===== src/rtl/pi_frame_tx_if.sv =====
// Bus bundle between the effects stage and the Pi frame transmitter.
// The master drives sample strobes and overrun clear; the slave (transmitter) drives the SPI lines and status.
`timescale 1ns/1ps
interface pi_frame_tx_if;
    logic        sample_valid;
    logic [10:0] sample;
    logic        overrun_clr;
    logic        sclk;
    logic        dout;
    logic        ncs;
    logic        busy;
    logic        overrun;

    modport master (
        output sample_valid, sample, overrun_clr,
        input  sclk, dout, ncs, busy, overrun
    );

    modport slave (
        input  sample_valid, sample, overrun_clr,
        output sclk, dout, ncs, busy, overrun
    );
endinterface


===== src/rtl/pi_frame_tx.sv =====
// pi_frame_tx: framed SPI (mode 0) transmitter carrying sign-magnitude samples to the Raspberry Pi.
// Define PI_FRAME_PARITY_EN to place even parity over bits 15:1 in bit 0; otherwise bit 0 is 0.
`timescale 1ns/1ps
module pi_frame_tx #(
    parameter int SCLK_HALF = 16,
    parameter int GUARD     = 32
) (
    input  logic         clk,
    input  logic         reset,
    pi_frame_tx_if.slave bus
);
    localparam int CNT_MAX = (SCLK_HALF > GUARD) ? SCLK_HALF : GUARD;
    localparam int CW      = $clog2(CNT_MAX + 1);
    localparam logic [CW-1:0] HALF_LAST  = CW'(SCLK_HALF - 1);
    localparam logic [CW-1:0] GUARD_LAST = CW'(GUARD - 1);

    typedef enum logic [1:0] {
        IDLE  = 2'd0,
        SHIFT = 2'd1,
        HOLD  = 2'd2
    } state_t;

`ifdef PI_FRAME_PARITY_EN
    function automatic logic frame_parity(input logic [14:0] bits);
        return ^bits;
    endfunction
`endif

    function automatic logic [15:0] build_frame(input logic [10:0] smp, input logic seq);
        logic [15:0] f;
        f = {3'b101, smp, seq, 1'b0};
`ifdef PI_FRAME_PARITY_EN
        f[0] = frame_parity(f[15:1]);
`endif
        return f;
    endfunction

    state_t        state_q;
    logic [14:0]   shreg_q;
    logic [3:0]    bit_q;
    logic [CW-1:0] cnt_q;
    logic          sclk_q;
    logic          dout_q;
    logic          ncs_q;
    logic          busy_q;
    logic          seq_q;
    logic [10:0]   pend_q;
    logic          pend_valid_q;
    logic          overrun_q;

    logic          hold_end;
    logic          consume;
    logic          direct_load;
    logic          start_frame;
    logic          store;
    logic          ovr_event;
    logic [10:0]   load_sample;
    logic [15:0]   load_frame;
    logic          pend_valid_d;
    logic          overrun_d;

    // Frame-start decision and pending-slot bookkeeping; a HOLD-exit consume frees the slot for a same-cycle strobe.
    always_comb begin
        hold_end     = (state_q == HOLD) && (cnt_q == GUARD_LAST);
        consume      = hold_end && pend_valid_q;
        direct_load  = bus.sample_valid && ((state_q == IDLE) || (hold_end && !pend_valid_q));
        start_frame  = consume || direct_load;
        store        = bus.sample_valid && busy_q && !direct_load;
        ovr_event    = store && pend_valid_q && !consume;
        load_sample  = consume ? pend_q : bus.sample;
        load_frame   = build_frame(load_sample, seq_q);
        pend_valid_d = store ? 1'b1 : (consume ? 1'b0 : pend_valid_q);
        overrun_d    = ovr_event ? 1'b1 : (bus.overrun_clr ? 1'b0 : overrun_q);
    end

    // Frame FSM: shifts 16 bits MSB first, then holds ncs high for the guard time.
    always_ff @(posedge clk or posedge reset) begin
        if (reset) begin
            state_q <= IDLE;
            shreg_q <= 15'd0;
            bit_q   <= 4'd0;
            cnt_q   <= '0;
            sclk_q  <= 1'b0;
            dout_q  <= 1'b0;
            ncs_q   <= 1'b1;
            busy_q  <= 1'b0;
            seq_q   <= 1'b0;
        end else if (start_frame) begin
            state_q <= SHIFT;
            shreg_q <= load_frame[14:0];
            dout_q  <= load_frame[15];
            bit_q   <= 4'd15;
            cnt_q   <= '0;
            sclk_q  <= 1'b0;
            ncs_q   <= 1'b0;
            busy_q  <= 1'b1;
        end else begin
            case (state_q)
                IDLE: begin
                    cnt_q <= '0;
                end
                SHIFT: begin
                    if (cnt_q == HALF_LAST) begin
                        cnt_q <= '0;
                        if (!sclk_q) begin
                            sclk_q <= 1'b1;
                        end else if (bit_q == 4'd0) begin
                            state_q <= HOLD;
                            sclk_q  <= 1'b0;
                            dout_q  <= 1'b0;
                            ncs_q   <= 1'b1;
                            seq_q   <= ~seq_q;
                        end else begin
                            // Next bit is presented at the start of its low phase.
                            sclk_q  <= 1'b0;
                            bit_q   <= bit_q - 4'd1;
                            dout_q  <= shreg_q[14];
                            shreg_q <= {shreg_q[13:0], 1'b0};
                        end
                    end else begin
                        cnt_q <= cnt_q + {{(CW-1){1'b0}}, 1'b1};
                    end
                end
                HOLD: begin
                    if (hold_end) begin
                        state_q <= IDLE;
                        busy_q  <= 1'b0;
                        cnt_q   <= '0;
                    end else begin
                        cnt_q <= cnt_q + {{(CW-1){1'b0}}, 1'b1};
                    end
                end
                default: begin
                    state_q <= IDLE;
                    cnt_q   <= '0;
                    sclk_q  <= 1'b0;
                    dout_q  <= 1'b0;
                    ncs_q   <= 1'b1;
                    busy_q  <= 1'b0;
                end
            endcase
        end
    end

    // Pending sample slot and sticky overrun flag.
    always_ff @(posedge clk or posedge reset) begin
        if (reset) begin
            pend_q       <= 11'd0;
            pend_valid_q <= 1'b0;
            overrun_q    <= 1'b0;
        end else begin
            if (store) begin
                pend_q <= bus.sample;
            end
            pend_valid_q <= pend_valid_d;
            overrun_q    <= overrun_d;
        end
    end

    assign bus.sclk    = sclk_q;
    assign bus.dout    = dout_q;
    assign bus.ncs     = ncs_q;
    assign bus.busy    = busy_q;
    assign bus.overrun = overrun_q;
endmodule


===== src/flat_wrapper.sv =====
// flat-port wrapper written by rule: the top's interface ports become plain ports
module pi_frame_tx_flat 
#(
    parameter int SCLK_HALF = 16,
    parameter int GUARD     = 32
)
  (clk, reset, bus_sample_valid, bus_sample, bus_overrun_clr, bus_sclk, bus_dout, bus_ncs, bus_busy, bus_overrun);
  pi_frame_tx_if bus_i ();
  input  logic clk;
  input  logic reset;
  input wire logic [$bits(bus_i.sample_valid)-1:0] bus_sample_valid;
  input wire logic [$bits(bus_i.sample)-1:0] bus_sample;
  input wire logic [$bits(bus_i.overrun_clr)-1:0] bus_overrun_clr;
  output wire logic [$bits(bus_i.sclk)-1:0] bus_sclk;
  output wire logic [$bits(bus_i.dout)-1:0] bus_dout;
  output wire logic [$bits(bus_i.ncs)-1:0] bus_ncs;
  output wire logic [$bits(bus_i.busy)-1:0] bus_busy;
  output wire logic [$bits(bus_i.overrun)-1:0] bus_overrun;
  assign bus_i.sample_valid = bus_sample_valid;
  assign bus_i.sample = bus_sample;
  assign bus_i.overrun_clr = bus_overrun_clr;
  assign bus_sclk = bus_i.sclk;
  assign bus_dout = bus_i.dout;
  assign bus_ncs = bus_i.ncs;
  assign bus_busy = bus_i.busy;
  assign bus_overrun = bus_i.overrun;
  pi_frame_tx #(.SCLK_HALF(SCLK_HALF), .GUARD(GUARD)) u_core (.clk(clk), .reset(reset), .bus(bus_i));
endmodule

===== config.mk =====
export PLATFORM = ihp-sg13g2
export DESIGN_NAME = pi_frame_tx_flat
export DESIGN_NICKNAME = d
export VERILOG_FILES = /design/src/rtl/pi_frame_tx_if.sv /design/src/rtl/pi_frame_tx.sv /design/src/flat_wrapper.sv
export SDC_FILE = /design/constraint.sdc
export NUM_CORES = 1
export LEC_CHECK = 0
export BUFFER_PORTS_ARGS = -buffer_cell sg13g2_buf_2
export CAP_MARGIN = 20
export CORE_ASPECT_RATIO = 1.75
export CORE_MARGIN = 22
export CORE_UTILIZATION = 55
export CTS_BUF_LIST = sg13g2_buf_4
export CTS_CLUSTER_SIZE = 7
export DETAILED_ROUTE_END_ITERATION = 6
export HOLD_SLACK_MARGIN = 0.08
export PLACE_DENSITY = 0.77
export SLEW_MARGIN = 25
export SYNTH_ARGS = -nofsm -noshare
export SYNTH_HDL_FRONTEND = slang
export SYNTH_SLANG_ARGS = --single-unit

===== constraint.sdc =====
create_clock -name clk -period 3.7 [get_ports clk]
set_input_delay 0.74 -clock clk [delete_from_list [all_inputs] [get_ports clk]]
set_output_delay 0.74 -clock clk [all_outputs]
set_load 0.01 [all_outputs]

===== ihp-sg13g2_excerpts/config.mk =====
# Excerpt of ihp-sg13g2/config.mk
# The design's config.mk overrides what is set with ?=.
export DONT_USE_CELLS += \
sg13g2_lgcp_1 \
sg13g2_sighold \
sg13g2_slgcp_1 \
sg13g2_dfrbp_2
export IO_PLACER_V ?= Metal2
export IO_PLACER_H ?= Metal3
export MIN_ROUTING_LAYER    ?= Metal2
export MAX_ROUTING_LAYER    ?= Metal5

===== ihp-sg13g2_excerpts/tech.lef =====
# Excerpt of ihp-sg13g2/lef/sg13g2_tech.lef
LAYER Metal1
  TYPE ROUTING ;
  DIRECTION HORIZONTAL ;
  PITCH 0.42 ;
  WIDTH 0.16 ;
END Metal1
LAYER Metal2
  TYPE ROUTING ;
  DIRECTION VERTICAL ;
  PITCH 0.48 ;
  WIDTH 0.20 ;
END Metal2
LAYER Metal3
  TYPE ROUTING ;
  DIRECTION HORIZONTAL ;
  PITCH 0.42 ;
  WIDTH 0.20 ;
END Metal3
LAYER Metal4
  TYPE ROUTING ;
  DIRECTION VERTICAL ;
  PITCH 0.48 ;
  WIDTH 0.20 ;
END Metal4
LAYER Metal5
  TYPE ROUTING ;
  DIRECTION HORIZONTAL ;
  PITCH 0.42 ;
  WIDTH 0.20 ;
END Metal5
# Excerpt of ihp-sg13g2/lef/sg13g2_stdcell.lef
SITE CoreSite
  CLASS CORE ;
  SIZE 0.48 BY 3.78 ;
END CoreSite

===== ihp-sg13g2_excerpts/setRC.tcl =====
# Excerpt of ihp-sg13g2/setRC.tcl
# kohm/um and pF/um, for estimates until the routed wires are extracted.
set_layer_rc -layer Metal2 -resistance 2.53519E-03 -capacitance 1.69121E-04
set_layer_rc -layer Metal3 -resistance 1.54329E-03 -capacitance 1.82832E-04
set_layer_rc -layer Metal4 -resistance 6.31424E-04 -capacitance 1.66454E-04
set_layer_rc -layer Metal5 -resistance 6.84051E-04 -capacitance 8.57431E-05
set_wire_rc -signal -resistance 2.07259E-03 -capacitance 1.73072E-04
set_wire_rc -clock -resistance 2.48603E-03 -capacitance 1.44812E-04

===== ihp-sg13g2_excerpts/cells.lib =====
/* An excerpt, not the whole library; the values are those that the flow read. It holds, for a
   selection of cell families, the type with the most instances after synthesis of run 1. It also
   covers part of the worst setup path after synthesis of run 1. Some of that path's arcs have their
   delay table, with only the index points near the path's slews and loads. Of an arc's conditions,
   only those that set its delay on the path are kept. The other tables are samples, cut to their
   first index points. Everything else is left out. */
/* ihp-sg13g2/lib/sg13g2_stdcell_typ_1p20V_25C.lib */
library (sg13g2_stdcell_typ_1p20V_25C) {
  delay_model : table_lookup;
  capacitive_load_unit (1,pf);
  leakage_power_unit : "1pW";
  time_unit : "1ns";
  voltage_unit : "1V";
  nom_temperature : 25;
  nom_voltage : 1.2;
  operating_conditions (sg13g2_stdcell_typ_1p20V_25C) {
    process : 1;
    temperature : 25;
    voltage : 1.2;
  }
  lu_table_template (TIMING_DELAY_7x7ds1) {
    variable_1 : input_net_transition;
    variable_2 : total_output_net_capacitance;
  }
  power_lut_template (passive_POWER_7x1ds1) {
    variable_1 : input_transition_time;
  }
  cell (sg13g2_a21oi_1) {
    area : 9.072;
    pin (Y) {
      direction : "output";
      function : "!((A1*A2)+B1)";
      timing () {
        related_pin : "B1";
        timing_sense : negative_unate;
        timing_type : combinational;
        when : "(A1 * !A2)";
        cell_fall (TIMING_DELAY_7x7ds1) {
          index_1 ("0.0186, 0.0966");
          index_2 ("0.001, 0.0234, 0.039");
          values ( \
            "0.0222611, 0.0743531, 0.10908", \
            "0.0440485, 0.120523, 0.158282" \
          );
        }
      }
    }
    pin (A1) {
      direction : "input";
      capacitance : 0.00301392;
      rise_capacitance : 0.00298592;
      fall_capacitance : 0.00304192;
    }
    pin (A2) {
      direction : "input";
      capacitance : 0.00304949;
      rise_capacitance : 0.00309582;
      fall_capacitance : 0.00300316;
    }
    pin (B1) {
      direction : "input";
      capacitance : 0.00287829;
      rise_capacitance : 0.0029488;
      fall_capacitance : 0.00280779;
    }
  }
  cell (sg13g2_buf_2) {
    area : 9.072;
    pin (X) {
      direction : "output";
      function : "A";
      timing () {
        related_pin : "A";
        timing_sense : positive_unate;
        timing_type : combinational;
        cell_rise (TIMING_DELAY_7x7ds1) {
          index_1 ("0.0966, 0.174");
          index_2 ("0.001, 0.0468");
          values ( \
            "0.0935084, 0.164723", \
            "0.117733, 0.190429" \
          );
        }
      }
    }
    pin (A) {
      direction : "input";
      capacitance : 0.00261926;
      rise_capacitance : 0.002663;
      fall_capacitance : 0.00257552;
    }
  }
  cell (sg13g2_dfrbpq_1) {
    area : 48.9888;
    cell_leakage_power : 510.516;
    pin (Q) {
      direction : "output";
      function : "IQ";
    }
    pin (CLK) {
      direction : "input";
      capacitance : 0.00276968;
      rise_capacitance : 0.00296935;
      fall_capacitance : 0.00253673;
      internal_power () {
        rise_power (passive_POWER_7x1ds1) {
          index_1 ("0.0186, 0.0966, 0.174");
          values ( \
            "0.0110468, 0.0106605, 0.0106869" \
          );
        }
      }
    }
    pin (D) {
      direction : "input";
      capacitance : 0.00141962;
      rise_capacitance : 0.00140953;
      fall_capacitance : 0.00142972;
    }
    pin (RESET_B) {
      direction : "input";
      capacitance : 0.00508666;
      rise_capacitance : 0.00509659;
      fall_capacitance : 0.00507838;
    }
    ff (IQ,IQN) {
      clear : "RESET_B'";
      clocked_on : "CLK";
      next_state : "D";
    }
  }
  cell (sg13g2_mux2_1) {
    area : 18.144;
    cell_leakage_power : 246.339;
    pin (X) {
      direction : "output";
      function : "(!S*A0)+(S*A1)";
      timing () {
        related_pin : "S";
        timing_sense : negative_unate;
        timing_type : combinational;
        when : "(A0 * !A1)";
        cell_fall (TIMING_DELAY_7x7ds1) {
          index_1 ("0.0186, 0.0966, 0.174");
          index_2 ("0.001, 0.0234");
          values ( \
            "0.138607, 0.204684", \
            "0.171992, 0.237997", \
            "0.193266, 0.259153" \
          );
        }
      }
    }
    pin (A0) {
      direction : "input";
      capacitance : 0.00278055;
      rise_capacitance : 0.00282301;
      fall_capacitance : 0.00273808;
    }
    pin (A1) {
      direction : "input";
      capacitance : 0.00288461;
      rise_capacitance : 0.0029269;
      fall_capacitance : 0.00284232;
    }
    pin (S) {
      direction : "input";
      capacitance : 0.00505031;
      rise_capacitance : 0.00509659;
      fall_capacitance : 0.00500403;
    }
  }
  cell (sg13g2_nand2_1) {
    area : 7.2576;
    cell_leakage_power : 81.2456;
    pin (Y) {
      direction : "output";
      function : "!(A*B)";
    }
    pin (A) {
      direction : "input";
      capacitance : 0.00288593;
      rise_capacitance : 0.00292764;
      fall_capacitance : 0.00284422;
    }
    pin (B) {
      direction : "input";
      capacitance : 0.00297812;
      rise_capacitance : 0.00309603;
      fall_capacitance : 0.0028602;
    }
  }
  cell (sg13g2_nor3_2) {
    area : 16.3296;
    pin (Y) {
      direction : "output";
      function : "!(A+B+C)";
      timing () {
        related_pin : "C";
        timing_sense : negative_unate;
        timing_type : combinational;
        cell_rise (TIMING_DELAY_7x7ds1) {
          index_1 ("0.0186, 0.0966");
          index_2 ("0.001, 0.0468");
          values ( \
            "0.0462979, 0.253526", \
            "0.0695274, 0.282839" \
          );
        }
      }
    }
    pin (A) {
      direction : "input";
      capacitance : 0.00575969;
      rise_capacitance : 0.00569391;
      fall_capacitance : 0.00582547;
    }
    pin (B) {
      direction : "input";
      capacitance : 0.0057518;
      rise_capacitance : 0.00575015;
      fall_capacitance : 0.00575344;
    }
    pin (C) {
      direction : "input";
      capacitance : 0.00557185;
      rise_capacitance : 0.00574315;
      fall_capacitance : 0.00540054;
    }
  }
}

### The excerpt's cells in the synthesized netlist of run 1

Instances and area:

| library cell | number | total area (um^2) |
|---|---|---|
| dfrbpq_1 | 44 | 2155.5 |
| mux2_1 | 42 | 762.0 |
| nand2_1 | 16 | 116.1 |
| a21oi_1 | 7 | 63.5 |
| buf_2 | 4 | 36.3 |
| nor3_2 | 1 | 16.3 |
| types not in the excerpt (25) | 81 | 818.2 |
| all cells | 195 | 3968.0 |

### Cell delays on the worst setup path before layout of run 1

OpenSTA, ideal clock, no wires.

| start of the path | value |
|---|---|
| path type | input-to-reg |
| input arrival | 0.7400 ns |

Arc by arc:

| library cell | timing arc | transitions | input slew (ns) | load capacitance (pF) | cell delay (ns) | output arrival (ns) |
|---|---|---|---|---|---|---|
| a21oi_1 | B1 -> Y | rise -> fall | 0.0000 | 0.0077 | 0.0309 | 0.7709 |
| nor3_2 | C -> Y | fall -> rise | 0.0764 | 0.0215 | 0.1582 | 0.9291 |
| buf_2 | A -> X | rise -> rise | 0.1733 | 0.0440 | 0.1858 | 1.1149 |
| mux2_1 | S -> X | rise -> fall | 0.1005 | 0.0014 | 0.1743 | 1.2892 |

| end of the path | value |
|---|---|
| arrival | 1.2892 ns |
| required time | 3.5782 ns |
| path slack | 2.2890 ns |

==> run metrics, run 1 <==
status finished, final reports clean; compound-cell area share of the yosys netlist 6.400%; IO buf count 19; Setup CP Type reg -> reg; Peak supply drop 1.712 mV; fin worst setup slack 2.063 ns; Hold Crit Class reg -> reg; Avg Cell Area, Syn 20.35 um^2; Starting Density 56.70%; Setup Fix Bufs, Post-CTS 0; routed via count 1524; max-fanout violation count 0; antenna cell count 0; FF-to-FF setup slack 2.06 ns; share of cells above drive strength 1 14.29%; # resized after CTS 0; xor and xnor fraction of the mapped netlist area 2.561%; Seq/Total Area, Yosys 54.32%; Avg WL per Cell 26.39 um; largest fanout on the critical path 8; CP Capture Type flop; first-pass GRT wire length 10070 um; max frequency 0.6110 GHz; family with the most delay on the worst path simple AND/OR/NAND/NOR gates; Die W 108.2 um; fin crit period 1.637 ns; Total Neg Setup Slack 0 ns; Slew headroom 88.66%; Nets 244; WL Metal3 2155 um; PwrDens 200.6 mW/mm^2; CP max stage cell nand3_1; largest family of logic cells by synthesized area multiplexers; Metal4 Wirelength 87 um; post-synthesis register bit count 44; Synth warnings 1; Setup WS pre-CTS 1.948 ns; vias in the first global route 1652; share of synthesized cell area in and, or, nand and nor gates 13.63%; GRT overflow 0; DR pass1 iterations 4; largest net degree at the start of global routing 9; WP data arrival 1.75 ns; Metal2 Routed Length 3853 um; TritonCTS clock tree built; clk slew on worst S/H paths 0.05 ns; 1st-iter DRT viols 77; Final Hold Fails 0; # DRC 0; total core area 0.006998 mm^2; RSZ-0062 raised after global routing no; Clock Skew 0.004766 ns; Ports 20; Tapcell Cnt 0; overall die height 156.4 um; drt via density 6.597; Die ar. 0.01692 mm^2; Worst setup SP type flop; Slew Limit Fails 0; Root Buffer buf_4; Longest Clk Path Bufs 2; post-layout util 61.08%; placed wire-length estimate 4840 um; Req. time, crit path 3.81 ns; CP most frequent cell mux2_1; # clock sinks 44; Skew-Pair Late Insertion Delay 0.23 ns; Antenna Nets Post-Route 0; setup violators final 0; CTS H-tree depth 3; Tightest Pin Transition 0.2844 ns; Post-Syn Area 0.003968 mm^2; Total Routed Length 6095 um; CTS Buf Count 9; Net Count, Synth 210; worst path cell trace and4_1 > nand3_1 > nand2b_2 > buf_1 > mux2_1 > mux2_1; Pwr Total 0.8576 mW; # rows 29; CTS Hold Buffers Added 0; routability cong. 0.4997; Netlist cell types 31; initial antenna violation count 0; Worst Path Buf+Inv 1; Worst path max stage delay 0.30 ns; Leak Pwr 190.3 nW; Tcrit/Tclk final 44.23%; Gate Count Post-Synth 195; mux contribution to synthesized area 19.20%; All-Layer GR Usage 5.417%; max-cap violation count 0; area grow syn2layout 7.728%
==> routing by layer <==
layer | global-route usage [%] | part of all wire [%] | up-vias
Metal4 | 0 | 1.4 | 0
Metal1 | - | - | 789
Metal5 | 0 | 0 | -
Metal3 | 6.486 | 35 | 20
Metal2 | 16.83 | 63 | 715
==> power by group <==
part | switching (mW) | internal (mW) | total (mW)
registers | 0.00206 | 0.635 | 0.637
logic | 0.0119 | 0.0127 | 0.0246
clock network | 0.104 | 0.0926 | 0.196
==> logic make-up after synthesis <==
logic type	after synthesis
buffers and inverters	17
xor gates and xnor gates	7
muxes	42
AOI/OAI and AO/OA	26
DFF	44
and+or+nand+nor	59
==> sequential cells by signal, indices dropped and copies added, names as in the netlist <==
register and cells:
u_core.bus.sclk 1, u_core.pend_q 11, u_core.shreg_q 14, u_core.bus.ncs 1
u_core.cnt_q 6, u_core.bit_q 4, u_core.pend_valid_q 1, u_core.bus.overrun 1
u_core.state_q 2, u_core.seq_q 1, u_core.bus.busy 1, u_core.bus.dout 1
==> stage by stage <==
| stage | hold slack [ns] | cells | instance area [um^2] |
|---|---|---|---|
| floorplan | 0.2605 | 195 | 3968 |
| global placement | 0.2731 | 218 | 4122 |
| detailed placement | 0.2865 | 218 | 4122 |
| CTS | 0.3001 | 231 | 4275 |
| global route | 0.3077 | 231 | 4275 |
| finish | 0.2961 | 231 | 4275 |
==> cells in the final DEF, fill, tap and decap left out, types with 2 or more instances in the layout <==
master and count:
nor2b_1 3, a21oi_1 7, nor2_2 2, nand2b_1 4, mux2_1 42, dfrbpq_1 44, buf_4 9, nor4_1 2
or3_1 3, buf_1 12, o21ai_1 14, a22oi_1 2, inv_1 13, nand3_1 12, nor2_1 8, and4_1 2
xnor2_1 4, nand2_1 16, buf_2 19, xor2_1 3
==> final cells by class <==
| class | count | area (um^2) |
|---|---|---|
| multi-input combinational | 134 | 1658 |
| timing repair buffer | 31 | 259.5 |
| clock inverter | 4 | 21.77 |
| fill | 364 | 2723 |
| inverter | 9 | 48.99 |
| clock buffer | 9 | 130.6 |
| sequential | 44 | 2156 |
==> path summary, 6_finish.rpt <==
| kind | from | endpoint | cells past startpoint |
|---|---|---|---|
| worst max-delay path | u_core.cnt_q[1] | u_core.shreg_q[3] | 6 |
| worst min-delay path | u_core.seq_q | u_core.seq_q | 1 |
| worst max register to register | u_core.cnt_q[1] | u_core.shreg_q[3] | 6 |
| worst min register to register | u_core.seq_q | u_core.seq_q | 1 |
| max in group asynchronous | reset | u_core.cnt_q[0] | 4 |
| min in group asynchronous | reset | u_core.shreg_q[12] | 2 |
==> worst reg2reg max path, stage by stage, from the launching register on <==
cell,delay [ns]
dfrbpq_1,0.23
and4_1,0.28
nand3_1,0.30
nand2b_2,0.25
buf_1,0.18
mux2_1,0.16
mux2_1,0.11
==> Yosys cell counts (all sizes together) <==
library cell | instances | area share (%)
a21o | 1 | 0.32
a21oi | 8 | 2.0
a221oi | 1 | 0.37
a22oi | 2 | 0.55
and2 | 1 | 0.23
and4 | 2 | 0.73
buf | 8 | 2.7
dfrbpq | 44 | 54
inv | 9 | 1.2
mux2 | 42 | 19
nand2 | 16 | 2.9
nand2b | 5 | 1.3
nand3 | 12 | 2.7
nand4 | 1 | 0.27
nor2 | 10 | 2.0
nor2b | 3 | 0.69
nor3 | 2 | 0.64
nor4 | 2 | 0.55
o21ai | 14 | 3.2
or2 | 1 | 0.23
or3 | 3 | 0.96
or4 | 1 | 0.37
xnor2 | 4 | 1.5
xor2 | 3 | 1.1
Note: power is estimated with default switching activity, not from simulation.
==> run 2: changes to the inputs <==
ABC_AREA = 1   (was default)
CORE_UTILIZATION = 54   (was 55)
PLACE_DENSITY = 0.79   (was 0.77)
clock period = 1.4 ns   (was 3.7 ns; I/O delays follow)
==> run 2 against run 1 <==
Effect of this change:
- clock-buffer cell count stayed put
- global-route usage is 0.14 points higher
- die area is 0.51% higher
- setup slack worse by 2.0 ns
- power grew to 2.6 times the previous value
- non-clock buffer count is 22 higher
- flip-flop and latch count stayed put
- sequential power grew to 2.6 times the previous value
- clock skew is 0.0011 ns lower
- fmax is 25% higher
- clock power grew to 2.6 times the previous value
- critical endpoint is now u_core.bit_q[1]
==> run metrics, run 2 <==
synth cell count leaders 44 x dfrbpq_1, 44 x nand2_1, 28 x inv_1, 28 x nor2_1, 22 x a21oi_1; Antenna Nets Post-Route 0; setup violators final 0; Switch Pwr 0.3223 mW; hold path start bus_overrun_clr; Gate power share 3.5%; hold depth 2; routed via count 1781; Tightest Pin Transition 0.2384 ns; Tapcell Cnt 0; placed wire-length estimate 4923 um; Seq/Total Area, Yosys 54.90%; Req. time, crit path 1.50 ns; P_int 1.918 mW; GRT overflow 0; max frequency 0.7660 GHz; max-cap violation count 0; TritonCTS clock tree built; CTS Hold Buffers Added 0; All-Layer GR Usage 5.555%; total core area 0.007051 mm^2; Leak Pwr 181.0 nW; Slew Limit Fails 0; largest fanout on the critical path 5; overall die height 156.8 um; sw frac 14.39%; Gate Count Post-Synth 253; Root Buffer buf_4; initial antenna violation count 0; Die ar. 0.01701 mm^2; Finished Layout Cells 309; largest net degree at the start of global routing 9; Starting Density 55.69%; max-fanout violation count 0; hold_ws 0.1896 ns; IO buf count 19; Filler cells 384; # rows 29; PwrDens 501.1 mW/mm^2; Post-Syn Area 0.003926 mm^2; max reg flops 14; Synth area leader dfrbpq_1; first-pass GRT wire length 10320 um; Clock Skew 0.003674 ns; vias in the first global route 1736; clock share of power 23.0%; fin crit period 1.305 ns; Avg WL per Cell 20.25 um; Ports 20; clk slew on worst S/H paths 0.04 ns; Final Hold Fails 0; share of cells above drive strength 1 18.45%; routability cong. 0.4957; # DRC 0; Worst setup SP type flop; top flop regs u_core.shreg_q: 14 flops, u_core.pend_q: 11 flops, u_core.cnt_q: 6 flops; prevailing post-synth register cell dfrbpq_1; r2r startpoint u_core.cnt_q[0]; Multi-input gate area 0.001520 mm^2; Slew headroom 90.49%; most common cell after layout, fill and taps aside dfrbpq_1; Skew-Pair Late Insertion Delay 0.23 ns; RSZ-0062 raised after global routing yes; Longest Clk Path Bufs 2; status finished, final reports clean; WP data arrival 1.41 ns; Die W 108.5 um; 1st-iter DRT viols 111; CTS Buf Count 9; Hold Crit Class in -> reg; post-synthesis register bit count 44; antenna cell count 0; Tcrit/Tclk final 93.24%; R2R depth 9; Netlist cell types 26; placed cells 292; CTS H-tree depth 3; FF-to-FF setup slack 0.09 ns; area grow syn2layout 13.86%; Total Neg Setup Slack 0 ns; Reg power frac 73.5%; Avg Cell Area, Syn 15.52 um^2; CP Capture Type flop; DR pass1 iterations 4; Synth warnings 1; Synth area leaders dfrbpq_1 55%, nand2_1 8.1%, nor2_1 5.2%; sequential cell area 0.002157 mm^2; WHS Endpoint u_core.bus.overrun; Net Count, Synth 268; Nets 322; # clock sinks 44; Yosys top cell area share 54.90%; most frequent cells in the layout 43 x dfrbpq_1, 42 x nand2_1, 32 x inv_1; drt via density 5.764; Peak supply drop 5.610 mV; Top reg by flops u_core.shreg_q; Total Routed Length 6257 um; post-layout util 63.41%; Setup CP Type reg -> reg; Critical R2R Capture u_core.bit_q[1]
run 2: kinds of logic after synthesis:
group / share of synthesized area (%)
xor+xnor: 1.109
buf+inv: 6.885
mux: 0.9242
flops: 54.90
compound gates: 7.856
simple gates: 28.33
run 2: timing repair:
action / in CTS / in global routing
setup buffers: 1 / 3
hold endpoints to repair: 0 / 0
resized for setup: 0 / 13
endpoints found under the setup margin: 1 / 22
pin swaps: 0 / 3
run 2: layer usage:
| layer | wire (um) | up-vias | part of all wire [%] | global-route usage, % |
|---|---|---|---|---|
| Metal5 | 0 | - | 0 | 0 |
| Metal4 | 106 | 0 | 1.7 | 0 |
| Metal3 | 2296 | 29 | 37 | 6.882 |
| Metal2 | 3854 | 785 | 62 | 16.95 |
| Metal1 | - | 967 | - | - |
run 2: power groups by stage:
| stage | clock [mW] | combinational, mW | sequential (mW) |
|---|---|---|---|
| after floorplan | 0 | 0.0432 | 1.66 |
| after global placement | 0 | 0.0769 | 1.66 |
| after detailed placement | 0 | 0.0788 | 1.66 |
| after CTS | 0.526 | 0.0795 | 1.64 |
| after global routing | 0.571 | 0.0893 | 1.65 |
| final | 0.516 | 0.0783 | 1.65 |
run 2: stage by stage:
step                setup slack, ns  instance area (um^2)  power, mW
finish                      0.09459                  4471      2.240
global route               -0.01007                  4471      2.306
CTS                         0.02796                  4404      2.250
detailed placement          0.01164                  4244      1.742
global placement             0.1281                  4244      1.739
floorplan                    0.1444                  3926      1.705
run 2: worst max-delay path by stage:
stage                     cells after the start             from  slack (ns)           endpoint
after floorplan                               1            reset        0.14    u_core.bit_q[0]
final                                         9  u_core.cnt_q[0]        0.09    u_core.bit_q[1]
after detailed placement                     13  u_core.cnt_q[0]        0.01  u_core.shreg_q[7]
after CTS                                    13  u_core.cnt_q[0]        0.03  u_core.shreg_q[7]
after global placement                       13  u_core.cnt_q[0]        0.13  u_core.shreg_q[7]
after global routing                         12  u_core.cnt_q[0]       -0.01  u_core.shreg_q[5]
run 2: cell type report:
type	instances	share of cell area [%]
multi-input combinational	169	34.01
clock inverter	4	0.4870
sequential	44	48.25
clock buffer	9	2.922
timing repair buffer	53	10.59
inverter	30	3.734
run 2: critical path: stages, from the launching register on:
cell and delay, ns:
dfrbpq_2 0.20, nand2_2 0.09, nor3_2 0.15, nand3_1 0.12, nand2b_2 0.14, nor2b_2 0.10
buf_1 0.16, nand2b_1 0.10, nand2_1 0.05, nand3b_1 0.08
==> run 3: changes to the inputs <==
PLACE_DENSITY = 0.86   (was 0.79)
==> run 3 against run 2 <==
Effect of this change:
- cell count fell by 0.97%
- register-to-register slack improved by 0.02 ns
- critical path type unchanged
- worst hold slack improved by 0.0052 ns
- die area did not move
- via count rose by 3.2%
- highest routed layer is now Metal5
- global-route usage rose by 0.15 points
- combinational power rose by 0.8%
- clock power fell by 2%
==> run metrics, run 3 (synthesis gave the netlist of run 2 again) <==
max-cap violation count 0; max-fanout violation count 0; largest net degree at the start of global routing 9; CP most frequent cell nand3_1; area grow syn2layout 12.85%; Multi-input gate area 0.001511 mm^2; worst path cell trace nand2_2 > nor3_2 > nand3_1 > nand2b_2 > nor2b_2 > buf_2 > nand4_1 > nand3_1; GRT overflow 0; Total Routed Length 6479 um; r2r startpoint u_core.cnt_q[1]; Avg WL per Cell 21.17 um; placed cells 291; CP Capture Type flop; DR pass1 iterations 4; Req. time, crit path 1.50 ns; Critical R2R Capture u_core.shreg_q[3]; Reg power frac 73.7%; # clock sinks 44; clk slew on worst S/H paths 0.04 ns; WP data arrival 1.39 ns; Longest Clk Path Bufs 2; clock share of power 22.7%; status finished, final reports clean; fin crit period 1.289 ns; Worst Path Buf+Inv 1; Nets 319; fin worst setup slack 0.1110 ns; Switch Pwr 0.3161 mW; Skew-Pair Late Insertion Delay 0.22 ns; drt via density 6.007; CP max stage cell dfrbpq_1; Slew Limit Fails 0; PwrDens 504.0 mW/mm^2; Die W 108.5 um; All-Layer GR Usage 5.707%; # rows 29; Tapcell Cnt 0; Setup CP Type reg -> reg; # DRC 0; Crit path depth 8; Worst path max stage delay 0.20 ns; largest fanout on the critical path 8; Tightest Pin Transition 0.2699 ns; antenna cell count 0; share of cells above drive strength 1 17.97%; family with the most delay on the worst path simple AND/OR/NAND/NOR gates; R2R depth 8; 1st-iter DRT viols 131; Top reg by flops u_core.shreg_q; Filler cells 376; first-pass GRT wire length 10450 um; Ports 20; Starting Density 55.69%; most frequent cells in the layout 43 x nand2_1, 43 x dfrbpq_1, 32 x inv_1; DP Area 0.004233 mm^2; FF-to-FF setup slack 0.11 ns; Hold Crit Class in -> reg; P_int 1.917 mW; CTS Hold Buffers Added 0; Peak supply drop 5.608 mV; routed via count 1838; hold path start bus_overrun_clr; Final Hold Fails 0; setup violators final 0; vias in the first global route 1746; total core area 0.007051 mm^2; overall die height 156.8 um; CTS Buf Count 9; Leak Pwr 184.5 nW; Worst Setup SP u_core.cnt_q[1]; Slew headroom 89.24%; Tcrit/Tclk final 92.07%; Antenna Nets Post-Route 0; Setup crit end u_core.shreg_q[3]; TritonCTS clock tree built; initial antenna violation count 0; Clock Skew 0.004783 ns; Final Instance Area 0.004431 mm^2; CTS H-tree depth 3; IO buf count 19; Worst setup SP type flop; top flop regs u_core.shreg_q: 14 flops, u_core.pend_q: 11 flops, u_core.cnt_q: 6 flops; sw frac 14.15%; Die ar. 0.01701 mm^2; placed wire-length estimate 5129 um; sequential cell area 0.002157 mm^2; routability cong. 0.4781; Gate power share 3.5%; Finished Layout Cells 306; max frequency 0.7758 GHz; Root Buffer buf_4; Setup WS pre-CTS 0.01752 ns; max reg flops 14
## run 3: timing repair
item                                    in CTS  in global routing
setup buffers                                0                  2
endpoints found under the setup margin       1                 19
resized for setup                            1                 11
pin swaps                                    0                  3
## run 3: metal layers
metal,GRT usage [%],routed length [um]
Metal2,17.39,3717
Metal4,0,469
Metal3,7.090,2281
Metal5,0,11
## run 3: worst min-delay path by stage
stage | endpoint | slack (ns) | cells past startpoint
after global placement | u_core.cnt_q[0] | 0.27 | 1
after CTS | u_core.bus.overrun | 0.18 | 2
after floorplan | u_core.cnt_q[0] | 0.26 | 1
after detailed placement | u_core.seq_q | 0.28 | 1
final | u_core.bus.overrun | 0.19 | 2
after global routing | u_core.bus.overrun | 0.17 | 2
## run 3: per-stage QoR
stage / utilization [%] / power, mW / hold slack, ns / setup TNS [ns]
after global placement: 60.04 / 1.739 / 0.2673 / 0
after floorplan: - / 1.705 / 0.2579 / 0
after detailed placement: 60.04 / 1.742 / 0.2758 / 0
after CTS: 62.25 / 2.250 / 0.1780 / 0
after global routing: 62.84 / 2.307 / 0.1731 / -0.02037
final: 62.84 / 2.233 / 0.1948 / 0
## run 3: power by group through the flow
| stage | Sequential [mW] | Clock (mW) | Combinational, mW |
|---|---|---|---|
| 2_1_floorplan | 1.66 | 0 | 0.0432 |
| 3_3_place_gp | 1.66 | 0 | 0.0771 |
| 3_5_place_dp | 1.66 | 0 | 0.0793 |
| 4_1_cts | 1.64 | 0.525 | 0.0799 |
| 5_1_grt | 1.65 | 0.571 | 0.0894 |
| 6_report | 1.65 | 0.508 | 0.0789 |
## run 3: layout make-up
type / instances / share of cell area [%]
clock buffer: 9 / 2.948
clock inverter: 4 / 0.4914
inverter: 30 / 3.767
multi-input combinational: 169 / 34.11
sequential: 44 / 48.69
timing repair buffer: 50 / 9.992
## run 3: worst reg2reg max path, stage by stage, from the launching register on
cell	delay, ns
dfrbpq_1	0.20
nand2_2	0.08
nor3_2	0.15
nand3_1	0.12
nand2b_2	0.17
nor2b_2	0.08
buf_2	0.14
nand4_1	0.15
nand3_1	0.08
